==> src/rtl/vga_pkg.sv <==
// rtl/vga_pkg.sv - shared VGA timing mode sets, raw sync bundle type and width helper
package vga_pkg;

  // One complete raster mode: pixel clock, horizontal/vertical geometry, sync polarity
  typedef struct packed {
    int unsigned pclk_khz;
    int unsigned h_vis;
    int unsigned h_fp;
    int unsigned h_sync;
    int unsigned h_bp;
    int unsigned v_vis;
    int unsigned v_fp;
    int unsigned v_sync;
    int unsigned v_bp;
    bit          hs_pol;
    bit          vs_pol;
  } vga_mode_t;

  localparam vga_mode_t VGA_640x480_60 = '{
    pclk_khz: 25175,
    h_vis: 640, h_fp: 16, h_sync: 96, h_bp: 48,
    v_vis: 480, v_fp: 10, v_sync: 2,  v_bp: 33,
    hs_pol: 1'b0, vs_pol: 1'b0
  };

  localparam vga_mode_t VGA_800x600_60 = '{
    pclk_khz: 40000,
    h_vis: 800, h_fp: 40, h_sync: 128, h_bp: 88,
    v_vis: 600, v_fp: 1,  v_sync: 4,   v_bp: 23,
    hs_pol: 1'b1, vs_pol: 1'b1
  };

  // Position-derived signals that travel down the latency-matching delay line
  typedef struct packed {
    logic hs;
    logic vs;
    logic de;
    logic ls;
    logic fs;
  } vga_raw_t;

  // Counter width able to hold 0..total-1
  function automatic int cnt_width(input int unsigned total);
    return (total <= 1) ? 1 : $clog2(total);
  endfunction

endpackage

==> src/rtl/vga_delay.sv <==
// rtl/vga_delay.sv - width x depth shift register with tick enable and synchronous clear
module vga_delay #(
  parameter int W = 1,
  parameter int D = 0
) (
  input  logic         clk,
  input  logic         en,
  input  logic         clr,
  input  logic [W-1:0] d,
  output logic [W-1:0] q
);

  if (D == 0) begin : g_wire
    assign q = d;
    // Depth zero needs no state; keep the control pins referenced
    logic unused;
    assign unused = &{1'b0, clk, en, clr};
  end else begin : g_shift
    logic [W-1:0] stage [D];

    // Shift one stage per tick; clear wins over enable so reset never waits for a tick
    always_ff @(posedge clk) begin
      if (clr) begin
        for (int i = 0; i < D; i++) stage[i] <= '0;
      end else if (en) begin
        stage[0] <= d;
        for (int i = 1; i < D; i++) stage[i] <= stage[i-1];
      end
    end

    assign q = stage[D-1];
  end

endmodule

==> src/rtl/vga_timing.sv <==
// rtl/vga_timing.sv - parametrised VGA raster timing generator with pixel enable and source latency
module vga_timing
  import vga_pkg::*;
#(
  parameter int BPC    = 4,
  parameter int CNT_W  = 10,
  parameter int H_VIS  = VGA_640x480_60.h_vis,
  parameter int H_FP   = VGA_640x480_60.h_fp,
  parameter int H_SYNC = VGA_640x480_60.h_sync,
  parameter int H_BP   = VGA_640x480_60.h_bp,
  parameter int V_VIS  = VGA_640x480_60.v_vis,
  parameter int V_FP   = VGA_640x480_60.v_fp,
  parameter int V_SYNC = VGA_640x480_60.v_sync,
  parameter int V_BP   = VGA_640x480_60.v_bp,
  parameter bit HS_POL = VGA_640x480_60.hs_pol,
  parameter bit VS_POL = VGA_640x480_60.vs_pol,
  parameter int LAT    = 0
) (
  input  logic             clk_i,
  input  logic             reset_ni,
  input  logic             pix_en_i,
  output logic [CNT_W-1:0] x_o,
  output logic [CNT_W-1:0] y_o,
  output logic             req_o,
  input  logic [BPC-1:0]   red_i,
  input  logic [BPC-1:0]   green_i,
  input  logic [BPC-1:0]   blue_i,
  output logic [BPC-1:0]   red_o,
  output logic [BPC-1:0]   green_o,
  output logic [BPC-1:0]   blue_o,
  output logic             hsync_o,
  output logic             vsync_o,
  output logic             de_o,
  output logic             line_start_o,
  output logic             frame_start_o
);

  localparam int H_TOTAL = H_VIS + H_FP + H_SYNC + H_BP;
  localparam int V_TOTAL = V_VIS + V_FP + V_SYNC + V_BP;

  // All boundaries folded to counter width at elaboration
  localparam logic [CNT_W-1:0] H_LAST = CNT_W'(H_TOTAL - 1);
  localparam logic [CNT_W-1:0] V_LAST = CNT_W'(V_TOTAL - 1);
  localparam logic [CNT_W-1:0] H_ACT  = CNT_W'(H_VIS);
  localparam logic [CNT_W-1:0] V_ACT  = CNT_W'(V_VIS);
  localparam logic [CNT_W-1:0] HS_BEG = CNT_W'(H_VIS + H_FP);
  localparam logic [CNT_W-1:0] HS_END = CNT_W'(H_VIS + H_FP + H_SYNC);
  localparam logic [CNT_W-1:0] VS_BEG = CNT_W'(V_VIS + V_FP);
  localparam logic [CNT_W-1:0] VS_END = CNT_W'(V_VIS + V_FP + V_SYNC);

  logic [CNT_W-1:0] h;
  logic [CNT_W-1:0] v;
  vga_raw_t         raw;
  vga_raw_t         dly;

  // Raster counters: h runs across the line, v steps on the h wrap and wraps with it
  always_ff @(posedge clk_i) begin
    if (!reset_ni) begin
      h <= '0;
      v <= '0;
    end else if (pix_en_i) begin
      if (h == H_LAST) begin
        h <= '0;
        v <= (v == V_LAST) ? '0 : v + 1'b1;
      end else begin
        h <= h + 1'b1;
      end
    end
  end

  assign x_o   = h;
  assign y_o   = v;
  assign req_o = (h < H_ACT) && (v < V_ACT);

  // Decode the position into sync/enable/strobe levels (active-high internally)
  always_comb begin
    raw    = '0;
    raw.hs = (h >= HS_BEG) && (h < HS_END);
    raw.vs = (v >= VS_BEG) && (v < VS_END);
    raw.de = req_o;
    raw.ls = (h == '0);
    raw.fs = (h == '0) && (v == '0);
  end

  // Hold the decoded levels back until the externally fetched pixel returns
  vga_delay #(
    .W ($bits(vga_raw_t)),
    .D (LAT)
  ) u_delay (
    .clk (clk_i),
    .en  (pix_en_i),
    .clr (!reset_ni),
    .d   (raw),
    .q   (dly)
  );

  // Output register: applies polarity and blanks the colour outside the visible area
  always_ff @(posedge clk_i) begin
    if (!reset_ni) begin
      hsync_o       <= ~HS_POL;
      vsync_o       <= ~VS_POL;
      de_o          <= 1'b0;
      line_start_o  <= 1'b0;
      frame_start_o <= 1'b0;
      red_o         <= '0;
      green_o       <= '0;
      blue_o        <= '0;
    end else if (pix_en_i) begin
      hsync_o       <= HS_POL ? dly.hs : ~dly.hs;
      vsync_o       <= VS_POL ? dly.vs : ~dly.vs;
      de_o          <= dly.de;
      line_start_o  <= dly.ls;
      frame_start_o <= dly.fs;
      red_o         <= dly.de ? red_i   : '0;
      green_o       <= dly.de ? green_i : '0;
      blue_o        <= dly.de ? blue_i  : '0;
    end
  end

endmodule
==> config.mk <==
export PLATFORM = ihp-sg13g2
export DESIGN_NAME = vga_timing
export DESIGN_NICKNAME = d
export VERILOG_FILES = /design/src/rtl/vga_pkg.sv /design/src/rtl/vga_delay.sv /design/src/rtl/vga_timing.sv
export SDC_FILE = /design/constraint.sdc
export NUM_CORES = 1
export LEC_CHECK = 0
export ABC_AREA = 1
export BUFFER_PORTS_ARGS = -buffer_cell sg13g2_buf_4
export CORE_MARGIN = 22
export CORE_UTILIZATION = 55
export CTS_BUF_LIST = sg13g2_buf_4 sg13g2_buf_8
export CTS_CLUSTER_SIZE = 6
export DETAILED_ROUTE_END_ITERATION = 12
export PLACE_DENSITY = 0.83
export SLEW_MARGIN = 20
export SYNTH_ARGS = -nofsm -noshare
export SYNTH_HDL_FRONTEND = slang
export SYNTH_SLANG_ARGS = --single-unit
export TNS_END_PERCENT = 1
==> constraint.sdc <==
create_clock -name clk_i -period 1.2 [get_ports clk_i]
set_input_delay 0.12 -clock clk_i [delete_from_list [all_inputs] [get_ports clk_i]]
set_output_delay 0.12 -clock clk_i [all_outputs]
set_load 0.01 [all_outputs]
---- Yosys cells after proc, flatten, opt, wreduce, memory -nomap -nowiden ----
Cells that the tools add are included.
storage, ports and cells
  bits in registers ....................... 37
  input port bits ......................... 15
  output and inout port bits .............. 38
  logic and storage cells ................. 34
cells by class
  add/subtract/negate cells ............... 2
  order comparisons ....................... 6
  equality and inequality tests ........... 2
  multiplexer cells ....................... 5
  bitwise operators ....................... 2
  reductions and logical operators ........ 7
operators by type and width
  operator               count
  $add 10x1->10 const B  2
  $eq 10x10->1 const B   2
  $logic_not 10->1       2
  $lt 10x10->1 const B   2
  $lt 10x9->1 const B    2
  $mux 10                2
  $mux 4                 3
  $ge 10x10->1 const B   1
  $ge 10x9->1 const B    1
  $logic_and 1x1->1      4
  $not 1->1              2
  $reduce_and 2->1       1

---- Depth between registers and ports, before layout ----
Gate-level depths: netlist of run 1.
  depth in word-level cells ............... 3
  gate-level depth with buffers ........... 9

---- Hierarchy ----
Synthesis of run 1 repeated with hierarchy kept, for this count alone.
unflattened totals
  cell total of the unflattened synthesis .. 217
  area, all modules ....................... 3,327.2 um2
modules (own cells, without submodules)
  module      instances  cells each  area an instance (um2)  sequential area each (um2)
  vga_timing  1          212         3,290.9                 1,812.6
  vga_delay   1          5           36.3                    0.0

---- Worst setup path before layout of run 1 ----
Ideal clock, no wire load.
  path type ............................... flip-flop to flip-flop
  from .................................... reg h[8], in the netlist x_o[8]
  to ...................................... reg v[3], in the netlist y_o[3]
  library setup time ...................... 0.120 ns
  arrival time ............................ 0.845 ns
  slack ................................... 0.236 ns
  cell stages (with the launch flop) ...... 7
  clock period less this slack ............ 0.964 ns
  path through ............................ dfrbpq_1 -> nand2_1 -> nand3b_1 -> nand2b_2 -> nor3_2 -> nor2_1 -> nor2_2
between the ends
  longest elaborated chain between the ends .. 2
ends and longest elaborated chain
  what                               RTL line          text
  start: declaration                 vga_timing.sv:51  logic [CNT_W-1:0] h;
  start signal: assignment           vga_timing.sv:66  h <= h + 1'b1;
  $eq 10x10->1                       vga_timing.sv:62  if (h == H_LAST) begin
  $reduce_and 2->1 (no source line)  --
  end signal: assignment             vga_timing.sv:64  v <= (v == V_LAST) ? '0 : v + 1'b1;
  end: declaration                   vga_timing.sv:52  logic [CNT_W-1:0] v;
Every way passes these cells.
A chain may end at the register's enable or synchronous reset.

---- Final worst setup path of run 1 ----
  from .................................... reg v[5], in the netlist y_o[5]
  to ...................................... out req_o
between the ends
  longest elaborated chain between the ends .. 2
ends and longest elaborated chain
  what               RTL line          text
  $lt 10x9->1        vga_timing.sv:73  assign req_o = (h < H_ACT) && (v < V_ACT);
  $logic_and 1x1->1  vga_timing.sv:73
  end: declaration   vga_timing.sv:24  output logic req_o,
Every way passes these cells.

==> results of run 1 <==
[layer usage]
metal | track usage (%) | up-vias | wire length, um
Metal1 | - | 950 | -
Metal2 | 16.59 | 723 | 3920
Metal3 | 9.947 | 37 | 2946
Metal4 | 0 | 0 | 180
Metal5 | 0 | - | 0
[placed cells by master (no fill, tap or decap)]
cell | synthesis | routed
nor2_2 | 8 | 9
nor4_1 | 1 | 1
nand2b_2 | 2 | 2
o21ai_1 | 6 | 6
nor2_1 | 23 | 22
nand2b_1 | 3 | 3
nor2b_1 | 1 | 1
nand3_1 | 22 | 22
a21oi_1 | 24 | 24
tiehi | 1 | 37
inv_4 | 1 | 1
nand3b_1 | 2 | 2
nand2_2 | 5 | 6
nor3_2 | 4 | 5
dfrbpq_1 | 37 | 37
xnor2_1 | 1 | 1
inv_2 | 1 | 1
inv_1 | 18 | 21
a21oi_2 | 1 | 1
buf_1 | 5 | 21
buf_2 | 2 | 1
nand2_1 | 37 | 36
buf_4 | 0 | 62
nor2b_2 | 3 | 3
nor3_1 | 14 | 13
[power by group through the flow]
| stage | Clock, mW | Sequential (mW) | Combinational (mW) |
|---|---|---|---|
| global placement | 0 | 1.73 | 0.157 |
| CTS | 0.574 | 1.71 | 0.160 |
| global route | 0.623 | 1.71 | 0.176 |
| detailed placement | 0 | 1.73 | 0.159 |
| floorplan | 0 | 1.74 | 0.0707 |
| finish | 0.558 | 1.71 | 0.159 |
[final cells by class]
type	instances	area (um2)	area share [%]
flip-flops and latches	37	1813	38.57
multi-input cells	157	1424	30.31
inverters	20	116.1	2.471
clock buffers	9	130.6	2.780
tie cells	37	268.5	5.714
clock inverters	3	16.33	0.3475
repair buffers	75	930.8	19.81
[timing repair]
action                                  in CTS  in global routing
pin swaps                                    0                  2
setup buffers                                0                  5
endpoints found under the hold margin        0                  0
resized for setup                            2                  1
endpoints found under the setup margin       1                  2
[state kept, by name, indices dropped and copies added (netlist names)]
register       cells
blue_o             4
x_o               10
green_o            4
red_o              4
hsync_o            1
line_start_o       1
vsync_o            1
de_o               1
frame_start_o      1
y_o               10
[logic make-up after synthesis]
family                    count (synthesis)
DFF                                      37
other                                     1
buffers and inverters                    29
and+or+nand+nor                         125
AOI/OAI and AO/OA                        31
xor gates and xnor gates                  1
[how the worst max path moves through the flow]
stage,startpoint,endpoint,slack [ns]
global placement,y_o[5],blue_o[2],0.12
global route,y_o[5],req_o,-0.03
detailed placement,x_o[1],y_o[3],0.09
floorplan,x_o[8],y_o[3],0.24
finish,y_o[5],req_o,0.06
CTS,x_o[9],req_o,0.03
[stage by stage]
stage	setup TNS [ns]	utilization (%)	instance area [um2]	hold slack [ns]	instances
finish	0	78.48	4699	0.07716	338
global route	-0.06370	78.48	4699	0.06935	338
detailed placement	0	75.18	4502	0.2996	321
floorplan	0	-	3730	0.2365	260
CTS	0	77.82	4659	0.07189	333
global placement	0	75.18	4502	0.2944	321
[worst min-delay path, cell delays in order]
cell,delay (ns)
buf_4,0.06
nand3_1,0.04
a21oi_1,0.05
==> impl_metrics.csv, run 1 <==
group,metric,value,unit
synth,synth_top_area_share,52.25,%
worst_setup_path,rrSetupSlack,0.08,ns
worst_setup_path,r2r_end,"y_o[3]",
routing,dr.pass1.iters,4,
floorplan,start_util,57.94,%
hold_path,hold_class,"input pin to flop",
final_layout,syn_to_final_growth,35.46,%
worst_setup_path,worst_ep_required_time,1.08,ns
synth,yosys_register_bits,37,
grt,grt_pass1_wl,10920,um
routing,vias,1710,
routing,drc,0,
worst_setup_path,path_buf_inv,2,
cts,ctsHoldBuffers,0,
synth,synth_comb_area_leader,"simple AND/OR/NAND/NOR gates",
floorplan,ioPinCount,53,
synth,ys_warn_count,1,
synth,ys_top_cells_by_count,"37 x dfrbpq_1, 37 x nand2_1, 24 x a21oi_1, 23 x nor2_1, 22 x nand3_1",
routing,drt-initial-drc-count,71,
place,post-place-ws,0.09470,ns
worst_setup_path,crit_chain,"nand2_2 > nor3_2 > nor2_2 > buf_1 > buf_4",
floorplan,core_area,5988,um2
power,p_switching,0.3711,mW
worst_setup_path,critical_path.max_fanout,5,
place,finalWeightedCongestion,0.5091,
timing,hold_viol,0,
cts,cts_root_buf,"buf_4",
floorplan,die_w,123.4,um
cts,clock_sinks,37,
place,dp_hpwl,5817,um
final_layout,diodes,0,
timing,fin_skew,0.004097,ns
worst_setup_path,r2r_start,"x_o[1]",
timing,setup_viol_count_final,0,
grt,grt_pass1_vias,1754,
synth,synth-xor-area-share,0.4184,%
synth,synth-seq-area-share,52.25,%
worst_setup_path,cp.arrival,1.02,ns
grt,grt_max_degree,9,
routing,ant_nets,0,
synth,yosys.area.top_type,"dfrbpq_1",
synth,synth_cells,224,
power,p_total,2.432,mW
cts,tritoncts,"built",
floorplan,die_height,123.4,um
synth,synthTopCellsByArea,"dfrbpq_1 52%, nand2_1 7.7%, a21oi_1 6.3%",
worst_setup_path,slowest_stage,"dfrbpq_1",
power,p_int,2.061,mW
synth,synth_compound_area_share,8.264,%
power,p_clk_share,22.9,%
cts,clk_latency,0.22,ns
hold_path,min_from,"red_i[1]",
timing,rsz0062_at_grt,"yes",
cts,htree_levels,3,
timing,drv_fanout,0,
timing,worstMarginPinSlew,0.1797,ns
worst_setup_path,worst_path_largest_cell_delay,0.24,ns
power,p_leak,111.3,nW
grt,antenna_found_initial,0,
synth,synthFlopType,"dfrbpq_1",
synth,synth-simple-area-share,31.96,%
synth,syn-cell-area,3469,um2
final_layout,fillCellCount,276,
power,seqPwrFrac,70.5,%
job,drv_cap,0,
status,outcome,"complete, no violations",
timing,fin_ws,0.06358,ns
synth,synth_mux_area_share,0,%
synth,synth.distinct_cells,26,
worst_setup_path,setup.worst_path.start_class,"flop",
worst_setup_path,worstSetupPathType,"flop to output pin",
floorplan,rows,20,
timing,fin_crit_sh,94.70,%
power,powerDensity,517.5,nW/um2
power,switching_share,15.26,%
routing,wl,7047,um
timing,slew_violations,0,
cts,cts.clk_slew.worst_paths,0.04,ns
hold_path,hold-path-endpoint,"red_o[1]",
worst_setup_path,cp_num_cells,5,
timing,fin_crit,1.136,ns
grt,grt-ovfl-total,0,
routing,viasPerCell,5.059,
cts,cts_buffer_depth,2,
floorplan,die-area,15230,um2
routing,wl_per_cell,20.85,um
timing,clock.fmax,880.0,MHz
power,ir_drop,0.003622,V
worst_setup_path,critPathCaptureType,"output pin",
grt,grt.total_usage,6.425,%
floorplan,nWellTaps,0,
power,p_comb_share,6.6,%
final_layout,nNetsFinal,352,
worst_setup_path,crit_family,"simple AND/OR/NAND/NOR gates",
final_layout,drive_gt1_share,26.92,%
cts,cts_buffers,9,
hold_path,holdPathStages,3,
place,port_buffers,52,
timing,slew_headroom,92.83,%
worst_setup_path,ff2ff_path_depth,8,
synth,avgSynthCellArea,15.49,um2
(Power assumes the default switching activity.)
==> run 2: changes to the inputs <==
--- a/config.mk
+++ b/config.mk
@@ -7,7 +7,7 @@
 export LEC_CHECK = 0
 export ABC_AREA = 1
 export BUFFER_PORTS_ARGS = -buffer_cell sg13g2_buf_4
-export CORE_MARGIN = 22
+export CORE_MARGIN = 20
 export CORE_UTILIZATION = 55
 export CTS_BUF_LIST = sg13g2_buf_4 sg13g2_buf_8
 export CTS_CLUSTER_SIZE = 6
==> run 2 against run 1 <==
  * Routed wire length increased by 2.0%
  * Via count is 2.0% higher
  * Core utilization decreased by 0.82 points
  * Register-to-register slack about the same
  * Clock-buffer cell count did not move
  * Sequential share of layout area grew 0.41 points
  * First-iteration DRC count increased by 17%
  * Critical path depth grew 3
==> impl_metrics.csv, run 2 (synthesis results as in run 1) <==
group,metric,value,unit
hold_path,min_from,"green_i[2]",
cts,ctsHoldBuffers,0,
floorplan,nWellTaps,0,
worst_setup_path,startpoint,"x_o[1]",
final_layout,regArea,1813,um2
hold_path,hold_class,"input pin to flop",
timing,worstMarginPinSlew,0.1713,ns
routing,wl,7191,um
power,p_total,2.443,mW
routing,ant_nets,0,
routing,dr.pass1.iters,4,
final_layout,final_area,4650,um2
cts,cts_buffers,9,
floorplan,die-area,14260,um2
place,post-place-ws,0.1007,ns
cts,clk_latency,0.22,ns
place,port_buffers,52,
cts,cts.clk_slew.worst_paths,0.04,ns
job,drv_cap,0,
place,dp_hpwl,5794,um
cts,clock_sinks,37,
routing,drc,0,
final_layout,drive_gt1_share,27.71,%
worst_setup_path,slowest_stage,"dfrbpq_1",
power,powerDensity,525.4,nW/um2
grt,grt_pass1_wl,11210,um
timing,hold_viol,0,
cts,cts_buffer_depth,2,
timing,holdWs,0.07658,ns
final_layout,diodes,0,
timing,setup_viol_count_final,0,
floorplan,rows,20,
grt,grt_max_degree,9,
final_layout,fillCellCount,281,
worst_setup_path,cp_num_cells,8,
worst_setup_path,worst_path_largest_cell_delay,0.23,ns
final_layout,instances_no_fill,332,
routing,viasPerCell,5.256,
final_layout,final_cell_mix,"61 x buf_4, 37 x nand2_1, 37 x dfrbpq_1, 37 x tiehi, 24 x a21oi_1",
routing,drt-initial-drc-count,83,
timing,slew_headroom,93.17,%
worst_setup_path,path_buf_inv,1,
place,finalWeightedCongestion,0.5011,
timing,clock.fmax,884.7,MHz
final_layout,multi_input_area,1421,um2
worst_setup_path,crit_chain,"nand2_2 > nor3_2 > nand2b_2 > nor2_2 > buf_2 > nor2_2 > nor2b_2 > nor2_1",
place,place_area,4465,um2
floorplan,ioPinCount,53,
worst_setup_path,cp.arrival,1.24,ns
power,ir_drop,0.005669,V
grt,grt-ovfl-total,0,
floorplan,core_area,5988,um2
hold_path,holdPathStages,3,
worst_setup_path,r2r_end,"y_o[0]",
place,dpl.cell_count,317,
worst_setup_path,rrSetupSlack,0.07,ns
grt,antenna_found_initial,0,
final_layout,layout_commonest_cell,"buf_4",
worst_setup_path,crit_family,"simple AND/OR/NAND/NOR gates",
worst_setup_path,setup.worst_path.start_class,"flop",
worst_setup_path,critical_path.max_fanout,8,
timing,rsz0062_at_grt,"yes",
timing,fin_skew,0.005959,ns
final_layout,syn_to_final_growth,34.05,%
floorplan,die_w,119.4,um
timing,fin_crit_sh,94.19,%
timing,fin_crit,1.130,ns
final_layout,nNetsFinal,346,
floorplan,die_height,119.4,um
status,outcome,"complete, no violations",
worst_setup_path,path_common_cell,"nor2_2",
timing,slew_violations,0,
timing,fin_ws,0.06972,ns
worst_setup_path,critPathCaptureType,"flop",
worst_setup_path,worst_ep_required_time,1.31,ns
grt,grt_pass1_vias,1755,
routing,wl_per_cell,21.66,um
routing,vias,1745,
hold_path,hold-path-endpoint,"green_o[2]",
power,p_leak,111.3,nW
cts,htree_levels,3,
cts,cts_root_buf,"buf_4",
timing,tns,0,ns
cts,tritoncts,"built",
worst_setup_path,worstSetupPathType,"flop to flop",
final_layout,utilization,77.67,%
timing,drv_fanout,0,
floorplan,start_util,57.94,%
worst_setup_path,ff2ff_path_depth,8,
grt,grt.total_usage,7.252,%
worst_setup_path,r2r_start,"x_o[1]",
-- run 2: cell types whose count changed in the layout (fill, tap and decap cells not counted) --
cell / delta
buf_1: -7
nand2_2: -1
inv_1: -1
buf_4: -1
buf_2: +2
nand2_1: +1
inv_2: +1
-- run 2: what timing repair did --
item / in CTS / in global routing
pin swaps: 0 / 1
endpoints found under the setup margin: 1 / 6
cloned: 0 / 0
gates resized for setup: 1 / 4
setup buffers: 0 / 3
-- run 2: worst register-to-register path: stages, from the launching register on --
cell      delay (ns)
dfrbpq_1        0.23
nand2_2         0.09
nor3_2          0.13
nand2b_2        0.09
nor2_2          0.10
buf_2           0.16
nor2_2          0.08
nor2b_2         0.08
nor2_1          0.05
-- run 2: worst max-delay path by stage --
stage,to
after floorplan,y_o[3]
after global placement,y_o[0]
after detailed placement,y_o[6]
after CTS,req_o
after global routing,y_o[5]
final,y_o[0]
-- run 2: layer usage --
metal | up-vias | global-route usage [%] | wire [um]
Metal5 | - | 0 | 0
Metal4 | 0 | 0 | 186
Metal3 | 38 | 9.995 | 2865
Metal2 | 769 | 20.41 | 4139
Metal1 | 938 | - | -
-- run 2: power breakdown --
part           switching, mW  internal, mW
Sequential            0.0151          1.70
Combinational         0.0831        0.0786
Clock                  0.285         0.282
Total                  0.383          2.06
-- run 2: cell type report --
cell class | count | area share (%)
clock inverter | 3 | 0.3512
tie | 37 | 5.774
multi-input combinational | 157 | 30.55
clock buffer | 9 | 2.809
timing repair buffer | 69 | 19.00
inverter | 20 | 2.536
sequential | 37 | 38.98
